### config.mk
export PLATFORM = asap7
export DESIGN_NAME = pp_gen_8x8
export DESIGN_NICKNAME = d
export VERILOG_FILES = /design/src/rtl/pp_gen_8x8.sv
export SDC_FILE = /design/constraint.sdc
export NUM_CORES = 1
export LEC_CHECK = 0
export ABC_CLOCK_PERIOD_IN_PS = 1850
export BUFFER_PORTS_ARGS = -buffer_cell BUFx4_ASAP7_75t_R
export CAP_MARGIN = 20
export CORE_MARGIN = 1
export CORE_UTILIZATION = 40
export CORNER = WC
export CTS_CLUSTER_DIAMETER = 50
export DETAILED_ROUTE_END_ITERATION = 8
export PLACE_DENSITY = 0.6
export REMOVE_ABC_BUFFERS = 1
export SYNTH_ARGS = -nofsm -noshare
export SYNTH_HDL_FRONTEND = slang
export SYNTH_SLANG_ARGS = --single-unit
### constraint.sdc
# times in ps, capacitances in fF
create_clock -name clk -period 1850 [get_ports clk]
set_input_delay 185 -clock clk [delete_from_list [all_inputs] [get_ports clk]]
set_output_delay 185 -clock clk [all_outputs]
set_load 5 [all_outputs]
### src/rtl/pp_gen_8x8.sv
// 8x8 unsigned multiplier front end: two-stage valid/ready pipeline producing four 4x4 partial products.
// Define PP_APPROX_EN to zero the APPROX_BITS LSBs of ll (approximate mode).
module pp_gen_8x8 #(
    parameter int unsigned APPROX_BITS = 2
) (
    input  logic       clk,
    input  logic       rst,
    input  logic       in_valid,
    output logic       in_ready,
    input  logic [7:0] a,
    input  logic [7:0] b,
    output logic       out_valid,
    input  logic       out_ready,
    output logic [7:0] ll,
    output logic [7:0] lh,
    output logic [7:0] hl,
    output logic [7:0] hh
);

    localparam int unsigned AB_CLAMP =
        (APPROX_BITS < 1) ? 1 : ((APPROX_BITS > 4) ? 4 : APPROX_BITS);

`ifdef PP_APPROX_EN
    localparam logic [7:0] LL_MASK = 8'hFF << AB_CLAMP;
`else
    localparam logic [7:0] LL_MASK = 8'hFF | (8'hFF << AB_CLAMP);
`endif

    function automatic logic [7:0] mul4(input logic [3:0] x, input logic [3:0] y);
        return {4'b0, x} * {4'b0, y};
    endfunction

    logic       s1_valid_q, s1_valid_d;
    logic [7:0] a_q, a_d;
    logic [7:0] b_q, b_d;
    logic       s2_valid_q, s2_valid_d;
    logic [7:0] ll_q, ll_d;
    logic [7:0] lh_q, lh_d;
    logic [7:0] hl_q, hl_d;
    logic [7:0] hh_q, hh_d;

    logic s2_ready;
    logic s1_adv;
    logic in_fire;

    // in_ready depends only on stage state and out_ready, never on in_valid
    always_comb begin
        s2_ready = !s2_valid_q || out_ready;
        s1_adv   = s1_valid_q && s2_ready;
        in_ready = !s1_valid_q || s2_ready;
        in_fire  = in_valid && in_ready;
    end

    always_comb begin
        s1_valid_d = in_fire || (s1_valid_q && !s1_adv);
        a_d        = in_fire ? a : a_q;
        b_d        = in_fire ? b : b_q;
    end

    always_comb begin
        s2_valid_d = s1_adv || (s2_valid_q && !out_ready);
        ll_d       = ll_q;
        lh_d       = lh_q;
        hl_d       = hl_q;
        hh_d       = hh_q;
        if (s1_adv) begin
            ll_d = mul4(a_q[3:0], b_q[3:0]) & LL_MASK;
            lh_d = mul4(a_q[3:0], b_q[7:4]);
            hl_d = mul4(a_q[7:4], b_q[3:0]);
            hh_d = mul4(a_q[7:4], b_q[7:4]);
        end
    end

    always_ff @(posedge clk) begin
        if (rst) begin
            s1_valid_q <= 1'b0;
            a_q        <= 8'h00;
            b_q        <= 8'h00;
            s2_valid_q <= 1'b0;
            ll_q       <= 8'h00;
            lh_q       <= 8'h00;
            hl_q       <= 8'h00;
            hh_q       <= 8'h00;
        end else begin
            s1_valid_q <= s1_valid_d;
            a_q        <= a_d;
            b_q        <= b_d;
            s2_valid_q <= s2_valid_d;
            ll_q       <= ll_d;
            lh_q       <= lh_d;
            hl_q       <= hl_d;
            hh_q       <= hh_d;
        end
    end

    assign out_valid = s2_valid_q;
    assign ll        = ll_q;
    assign lh        = lh_q;
    assign hl        = hl_q;
    assign hh        = hh_q;

endmodule
# After elaboration in Yosys (flattened, before gate mapping)
# Index checks and enable logic that the tools add are counted.
dict set report word_totals {
  ramBits 0
  output_inout_bits 34
  inputBits 20
  elab_cells 24
  mem_count 0
  latch_bits 0
  mem_bits_ro 0
  ff_bits 50
}
dict set report classes {
  magnitude_cmp 0
  div 0
  n_mux 0
  n_reduce_logical 12
  n_addsub 0
  shift 0
  n_mul 4
  n_bitwise 0
  eq_ne 0
}
# operator n
set op_table {}
lappend op_table {{$mul 4x4->8} 4}
lappend op_table {{$logic_and 1x1->1} 4}
lappend op_table {{$logic_not 1->1} 4}
lappend op_table {{$logic_or 1x1->1} 4}

# Depth between registers and ports, before layout
# Gate-level depths: netlist of run 1.
dict set report logic_depth {
  word_depth 6
  ltp_mapped 13
}

# Worst setup path before layout of run 1
# Ideal clock, no wire load.
dict set report synth_path {
  path_kind {register to register}
  from {register b_q[2]}
  to {register ll_q[4], in the netlist ll[4]}
  setup_time_ps 8.5
  path_slack_ps 1081.1
  path_stages_with_launch 14
  t_arrival_ps 760.5
  required_ps 1841.5
  cell_sequence {DFFHQNx1 BUFx2 BUFx2 OR2x2 XNOR2x2 XNOR2x2 FAx1 INVx1 FAx1 XNOR2x2 OR3x1 AO21x1 OA211x2 BUFx2}
}
dict set report synth_between {
  elab_chain_cells 1
}
# element line
set synth_lines {}
lappend synth_lines {{from (decl)} 35} ;# logic [7:0] b_q, b_d;
lappend synth_lines {{from (signal assigned)} 78} ;# b_q <= 8'h00;
lappend synth_lines {{from (signal assigned)} 87} ;# b_q <= b_d;
lappend synth_lines {{$mul 4x4->8} 30} ;# return {4'b0, x} * {4'b0, y};
lappend synth_lines {{to (signal assigned)} 89} ;# ll_q <= ll_d;
lappend synth_lines {{to (decl)} 37} ;# logic [7:0] ll_q, ll_d;
# Every way passes these cells.
# A chain may end at the register's enable or synchronous reset.

# Worst setup path after layout of run 1
dict set report layout_path {
  from {register b_q[6]}
  to {register hh_q[6], in the netlist hh[6]}
}
dict set report layout_between {
  elab_chain_cells 1
}
# element line
set layout_lines {}
lappend layout_lines {{$mul 4x4->8} 30}
lappend layout_lines {{to (signal assigned)} 92} ;# hh_q <= hh_d;
lappend layout_lines {{to (decl)} 40} ;# logic [7:0] hh_q, hh_d;
# Every way passes these cells.

==> metrics.md, run 1 <==
| Metric | Value |
|---|---|
| Unrepaired setup endpoints after global routing | no |
| Total I/O pin count | between 50 and 60 |
| Total power divided by cell area | 1014 nW/um2 |
| Peak per-stage delay on the critical path | 201 ps |
| Max-slew violation count | 0 |
| Antenna-violating nets left | 0 |
| Area inside the core boundary | 161.7 um2 |
| Hold Buf Count CTS | 0 |
| CTS sink cnt | 50 |
| Yosys cell types | 36 |
| Fraction of the cycle the final worst path needs | 47.04% |
| Worst reg2reg startpoint | b_q[6] |
| Status | complete, no violations |
| Type of the worst min-delay path | reg2reg |
| Total number of yosys warnings | 1 |
| Maximum clock path buffer count | 2 |
| Highest ir drop seen on vdd | around 0.35 mV |
| Post-CTS setup buffers | 0 |
| Cells taking the most area after synthesis | DFFHQNx1, BUFx2, OA211x2, XNOR2x2, INVx1 |
| Number of cells produced by synthesis | 562 |
| Leakage dissipation | between 800 and 900 nW |
| Worst-Margin Slew | 240.9 ps |
| Endpoint of the lowest-slack register-to-register path | hh[6] |
| Max-cap viol count | 0 |
| Maximum achievable frequency | 1149 MHz |
| Worst rel slew slack | between 20% and 30% |
| Final period demand of the worst path | 870.2 ps |
| H-Tree Depth | 2 |
| Number of search-and-repair iterations in the first detailed-routing pass | 4 |
| Net count reported at finish | 583 |
| Clock transition at the registers of the reported paths | roughly 47 ps |
| Fraction of layout cells with a size suffix above 1 | between 40% and 50% |
| Number of buffers added on ports | 53 |
| Top cell by count, worst path | XNOR2x2 |
| Number of endpoints failing setup at the final stage | 0 |
| Worst setup path startpoint | b_q[6] |
| Final wirelength | 1265 um |
| Worst-path cell with the longest stage delay | FAx1 |
| Critical path data arrival time | 942 ps |
| Count of cells along the worst register-to-register path | 10 |
| Number of antenna repair diodes | 0 |
| Critical hold path startpoint | lh[7] |
| Category of the most critical setup path | reg2reg |
| Mean cell area of the mapped netlist | 0.1163 um2 |
| DP Area | 68.02 um2 |
| Worst R2R Setup Slack | 980 ps |
| Clock buffers created by TritonCTS | 5 |
| Master cell of the clock root buffer | BUFx4 |
| Sort of element at the start of the critical path | register |
| Vias in the first global route | 4,344 |
| Category of cells accounting for the largest share of critical-path delay | adder cells |
| Accumulated negative setup slack | 0 ps |
| Remaining global-route overflow | 0 |
| Area delta synth->final | 6.025% |
| Hold depth | 1 |
| Post-Synthesis Cell Area | 65.33 um2 |
| Number of placement rows | 47 |
| Insertion delay of the later-clocked pin in the worst-skew pair | 88 ps |
| Detailed-route DRC error count | 0 |
| Wire length of the first global-routing pass | 2036 um |
| Starting density of the core | 40.40% |
| Die Footprint | approximately 220 um2 |
| End point of the worst hold path | lh[7] |
| Final core occ | 42.83% |
| Sequential-to-total area share from yosys stat | about 22% |
| HPWL after DPL | about 910 um |
| Cts repair resizes | 0 |
| Final instance area | 69.27 um2 |
| WP data required | 1921 ps |
| Highest net fanout along the worst path | 20 |
| Maximum number of pins on one net before global-route repair | 35 |
| Overall routing resource usage | 7.237% |
| DR WL/cell | 1.958 um |
| WP buf/inv | 1 |
| Vertical die dimension | ~15 um |
| Final Hold Viols | 0 |
| Die Width | between 10 and 15 um |
| Cell taking the most area after synthesis | DFFHQNx1 |
| Worst hold-check slack | 89.99 ps |
| Critical Path End Type | register |
| CTS tree | built |
| Proportion of netlist area held by the largest area contributor | 22.32% |
| Final estimated routing congestion in global placement | ~0.54 |
| Synth Register Bits | 50 |
| Via density | 7.159 |
| Via count | about 4,600 |
| Critical path, cell by cell | OR2x2, XNOR2x2, XNOR2x2, FAx1, INVx1, FAx1, OA211x2, OA22x2, XNOR2x2, AOI21x1 |
| Clock skew | approximately 5.7 ps |
| Number of violations reported at the end of detailed-routing iteration 0 | 150 |
==> worst max-delay path by stage <==
stage            end  slack [ps]  depth (start not counted)
2_1_floorplan  hh[6]        1057                         10
3_3_place_gp   hh[6]        1005                         10
3_5_place_dp   hh[6]         984                         10
4_1_cts        hh[6]         979                         10
5_1_grt        hh[6]         950                         10
6_report       hh[6]         980                         10
==> report_power, final <==
part	internal, mW	switching, mW	total, mW
clock network	0.0101	0.00902	0.0192
logic	0.00998	0.0111	0.0218
registers	0.0271	0.00201	0.0292
==> through the flow <==
| stage | worst slack, ps | power, mW | instances |
|---|---|---|---|
| floorplan | 1057 | 0.04671 | 481 |
| global placement | 1005 | 0.05203 | 638 |
| detailed placement | 983.5 | 0.05214 | 638 |
| CTS | 979.2 | 0.07063 | 646 |
| global route | 949.5 | 0.07257 | 646 |
| finish | 979.8 | 0.07021 | 646 |
==> cells in the mapped netlist, drive strengths merged <==
library cell,count
AND2,10
AND3,5
AND4,1
AO21,37
AO22,3
AO221,3
AO32,1
AOI21,9
AOI211,3
AOI22,4
AOI221,4
BUF,81
DFFHQN,50
FA,12
INV,76
MAJ,11
NAND2,11
NAND3,1
NOR2,31
NOR3,4
OA21,22
OA211,48
OA22,10
OA221,1
OA222,2
OA31,2
OAI21,7
OAI22,3
OR2,25
OR3,31
OR4,11
OR5,5
XNOR2,30
XOR2,8
==> final cells by class <==
type,count,area [um2]
clock buffer,7,1.152
multi-input combinational,355,41.23
clock inverter,1,0.1021
tap,94,2.741
inverter,76,3.324
timing repair buffer,63,6.138
fill,842,92.45
sequential,50,14.58
==> kinds of logic after synthesis <==
| logic type | count (synthesis) | share of synthesized area [%] |
|---|---|---|
| flops | 50 | 22.32 |
| buf+inv | 157 | 14.57 |
| simple gates | 135 | 19.13 |
| xor+xnor | 38 | 9.351 |
| fa+ha+maj | 23 | 5.958 |
| compound gates | 159 | 28.68 |
==> worst register-to-register path, delay by kind of cell, from the launching register on <==
kind | cells | stage delay, ps
compound gates | 3 | 127
flops | 1 | 187
fa+ha+maj | 2 | 265
buf+inv | 1 | 55
simple gates | 1 | 78
xor+xnor | 3 | 141
==> flip-flops by register name (all words and copies together) (netlist names) <==
name	cells
ll	8
a_q	8
hl	8
b_q	8
hh	8
out_valid	1
s1_valid_q	1
lh	8
==> routing by layer <==
layer	GRT usage [%]	routed length [um]	part of all wire, %	up-vias
M7	0	0	0	-
M6	0	0	0	0
M5	1.922	39	3.1	0
M4	1.790	76	6.0	41
M3	15.30	647	51	197
M2	15.92	501	40	2560
M1	-	-	-	1827
==> cells in the final DEF (no fill, tap or decap), types with 11 or more instances in the layout <==
cell       n
OR4x1     11
BUFx4     58
OR3x1     31
NOR2x1    31
AO21x1    37
MAJx2     11
INVx1     76
XNOR2x2   29
OA211x2   48
OA21x2    22
OR2x2     25
NAND2x1   11
DFFHQNx1  50
FAx1      12
(Power assumes the default switching activity.)
==> run 2, diff against run 1 <==
--- a/config.mk
+++ b/config.mk
@@ -5,7 +5,7 @@
 export SDC_FILE = /design/constraint.sdc
 export NUM_CORES = 1
 export LEC_CHECK = 0
-export ABC_CLOCK_PERIOD_IN_PS = 1850
+export ABC_CLOCK_PERIOD_IN_PS = 858
 export BUFFER_PORTS_ARGS = -buffer_cell BUFx4_ASAP7_75t_R
 export CAP_MARGIN = 20
 export CORE_MARGIN = 1
==> constraint.sdc (replaced) <==
# times in ps, capacitances in fF
create_clock -name clk -period 858 [get_ports clk]
set_input_delay 85.8 -clock clk [delete_from_list [all_inputs] [get_ports clk]]
set_output_delay 85.8 -clock clk [all_outputs]
set_load 5 [all_outputs]
==> run 2 against run 1 <==
  * Die area unchanged
  * Largest power group unchanged
  * Wire length increased by 8.1%
  * Power increased by 100%
  * Critical path type unchanged
==> metrics.md, run 2 (synthesis gave the netlist of run 1 again) <==
| Metric | Value |
|---|---|
| Leading cell types in the layout, fill and taps excluded | INVx1, BUFx4, DFFHQNx1 |
| Cts repair resizes | 0 (unchanged) |
| Wire length of the first global-routing pass | 2184 um (+7.3%) |
| Critical Path End Type | register |
| Starting density of the core | 40.40% (unchanged) |
| Via count | 4,709 (+1.8%) |
| Die Width | 14.78 um (unchanged) |
| Insertion delay of the later-clocked pin in the worst-skew pair | 90 ps (about the same) |
| Final wirelength | 1368 um (+8.1%) |
| Highest ir drop seen on vdd | 0.6681 mV (+92%) |
| Number of violations reported at the end of detailed-routing iteration 0 | 96 (-36%) |
| Maximum achievable frequency | 1338 MHz (+16%) |
| Overall routing resource usage | 7.860% (+0.62 points) |
| Final period demand of the worst path | 747.6 ps (-122.6 ps) |
| Clock transition at the registers of the reported paths | 47 ps (about the same) |
| Leakage dissipation | 889.1 nW (-0.19%) |
| Number of search-and-repair iterations in the first detailed-routing pass | 3 (-1) |
| WP data required | 925 ps (-996 ps) |
| Vertical die dimension | 14.78 um (unchanged) |
| Number of placement rows | 47 (unchanged) |
| Vias in the first global route | 4,507 (+3.8%) |
| Detailed-route DRC error count | 0 (unchanged) |
| HPWL after DPL | 1010 um (+11%) |
| Final Hold Viols | 0 (unchanged) |
| Area inside the core boundary | 161.7 um2 (unchanged) |
| Number of buffers added on ports | 53 (unchanged) |
| Antenna-violating nets left | 0 (unchanged) |
| Die Footprint | 218.4 um2 (unchanged) |
| Status | complete, no violations |
| H-Tree Depth | 2 (unchanged) |
| Final core occ | 42.94% (+0.11 points) |
| Final estimated routing congestion in global placement | 0.5714 (+5.1%) |
| Total I/O pin count | 54 (unchanged) |
| Fraction of the cycle the final worst path needs | 87.13% (+40 points) |
| Remaining global-route overflow | 0 (unchanged) |
| Max-slew violation count | 0 (unchanged) |
| CTS sink cnt | 50 (unchanged) |
| Clock buffers created by TritonCTS | 5 (unchanged) |
| Accumulated negative setup slack | 0 ps (unchanged) |
| DR WL/cell | 2.092 um (+6.8%) |
| Clock skew | 6.430 ps (+0.7693 ps) |
| Hold Buf Count CTS | 0 (unchanged) |
| Master cell of the clock root buffer | BUFx4 |
| Commonest non-fill, non-tap cell in the layout | INVx1 |
| Worst hold-check slack | 39.46 ps (-50.53 ps) |
| Worst rel slew slack | 9.774% (-15 points) |
| Number of endpoints failing setup at the final stage | 0 (unchanged) |
| Fraction of layout cells with a size suffix above 1 | 44.11% (+0.81 points) |
| Via density | 7.200 (+0.57%) |
| Unrepaired setup endpoints after global routing | no |
| Maximum clock path buffer count | 2 (unchanged) |
| Category of the most critical setup path | reg2reg |
| Net count reported at finish | 591 (+1.4%) |
| Type of the worst min-delay path | in2reg |
| Worst-Margin Slew | 288.7 ps (+47.80 ps) |
| Max-cap viol count | 0 (unchanged) |
| Sort of element at the start of the critical path | register |
| Placed cells | 646 (+1.3%) |
| Post-Layout Cell Count | 654 (+1.2%) |
| Post-CTS setup buffers | 0 (unchanged) |
| Maximum number of pins on one net before global-route repair | 31 (-11%) |
| Critical path data arrival time | 815 ps (-127 ps) |
| Area delta synth->final | 6.293% |
| Number of antenna repair diodes | 0 (unchanged) |
| CTS tree | built |
| Highest net fanout along the worst path | 10 (-50%) |
| Fillers | 840 (-0.24%) |
| Total power divided by cell area | 2041 nW/um2 (+100%) |
run 2: final timing paths:
kind | depth (start not counted) | startpoint | slack (ps) | to
hold / removal | 2 | rst | 39 | s1_valid_q
hold reg to reg | 1 | hh[7] | 91 | hh[7]
setup / recovery | 10 | b_q[6] | 110 | hh[6]
setup reg to reg | 10 | b_q[6] | 110 | hh[6]
run 2: power breakdown:
| part | switching, mW | internal (mW) | total, mW |
|---|---|---|---|
| clock network | 0.0195 | 0.0122 | 0.0318 |
| logic | 0.0259 | 0.0219 | 0.0485 |
| registers | 0.00299 | 0.0584 | 0.0615 |
run 2: cell type report:
| cell class | count | area [um2] | area share, % |
|---|---|---|---|
| clock buffers | 7 | 0.7436 | 1.071 |
| clock inverters | 1 | 0.1021 | 0.1470 |
| inverters | 76 | 3.324 | 4.787 |
| flip-flops and latches | 50 | 14.58 | 21.00 |
| multi-input cells | 355 | 41.23 | 59.37 |
| repair buffers | 71 | 6.721 | 9.679 |
| well taps | 94 | 2.741 | 3.947 |
run 2: stage by stage:
step,total power [mW],setup slack (ps),instance area (um2)
3_3_place_gp,0.1120,128.8,68.60
4_1_cts,0.1424,115.5,69.44
2_1_floorplan,0.09988,65.25,59.14
3_5_place_dp,0.1123,121.5,68.60
6_report,0.1418,110.4,69.44
5_1_grt,0.1468,85.16,69.44
run 2: worst max-delay path: stages, from the launching register on:
cell and delay [ps]:
DFFHQNx1 87, OR2x2 41, XNOR2x2 44, XNOR2x2 56, FAx1 204, INVx1 56
FAx1 65, OA211x2 67, OA22x2 43, XNOR2x2 42, AOI21x1 17
run 2: layer usage:
metal | vias to the layer above | routed length [um] | GRT usage (%)
M3 | 197 | 695 | 16.86
M5 | 0 | 34 | 1.653
M2 | 2625 | 550 | 17.36
M1 | 1844 | - | -
M4 | 43 | 87 | 1.993
M7 | - | 0 | 0
M6 | 0 | 0 | 0
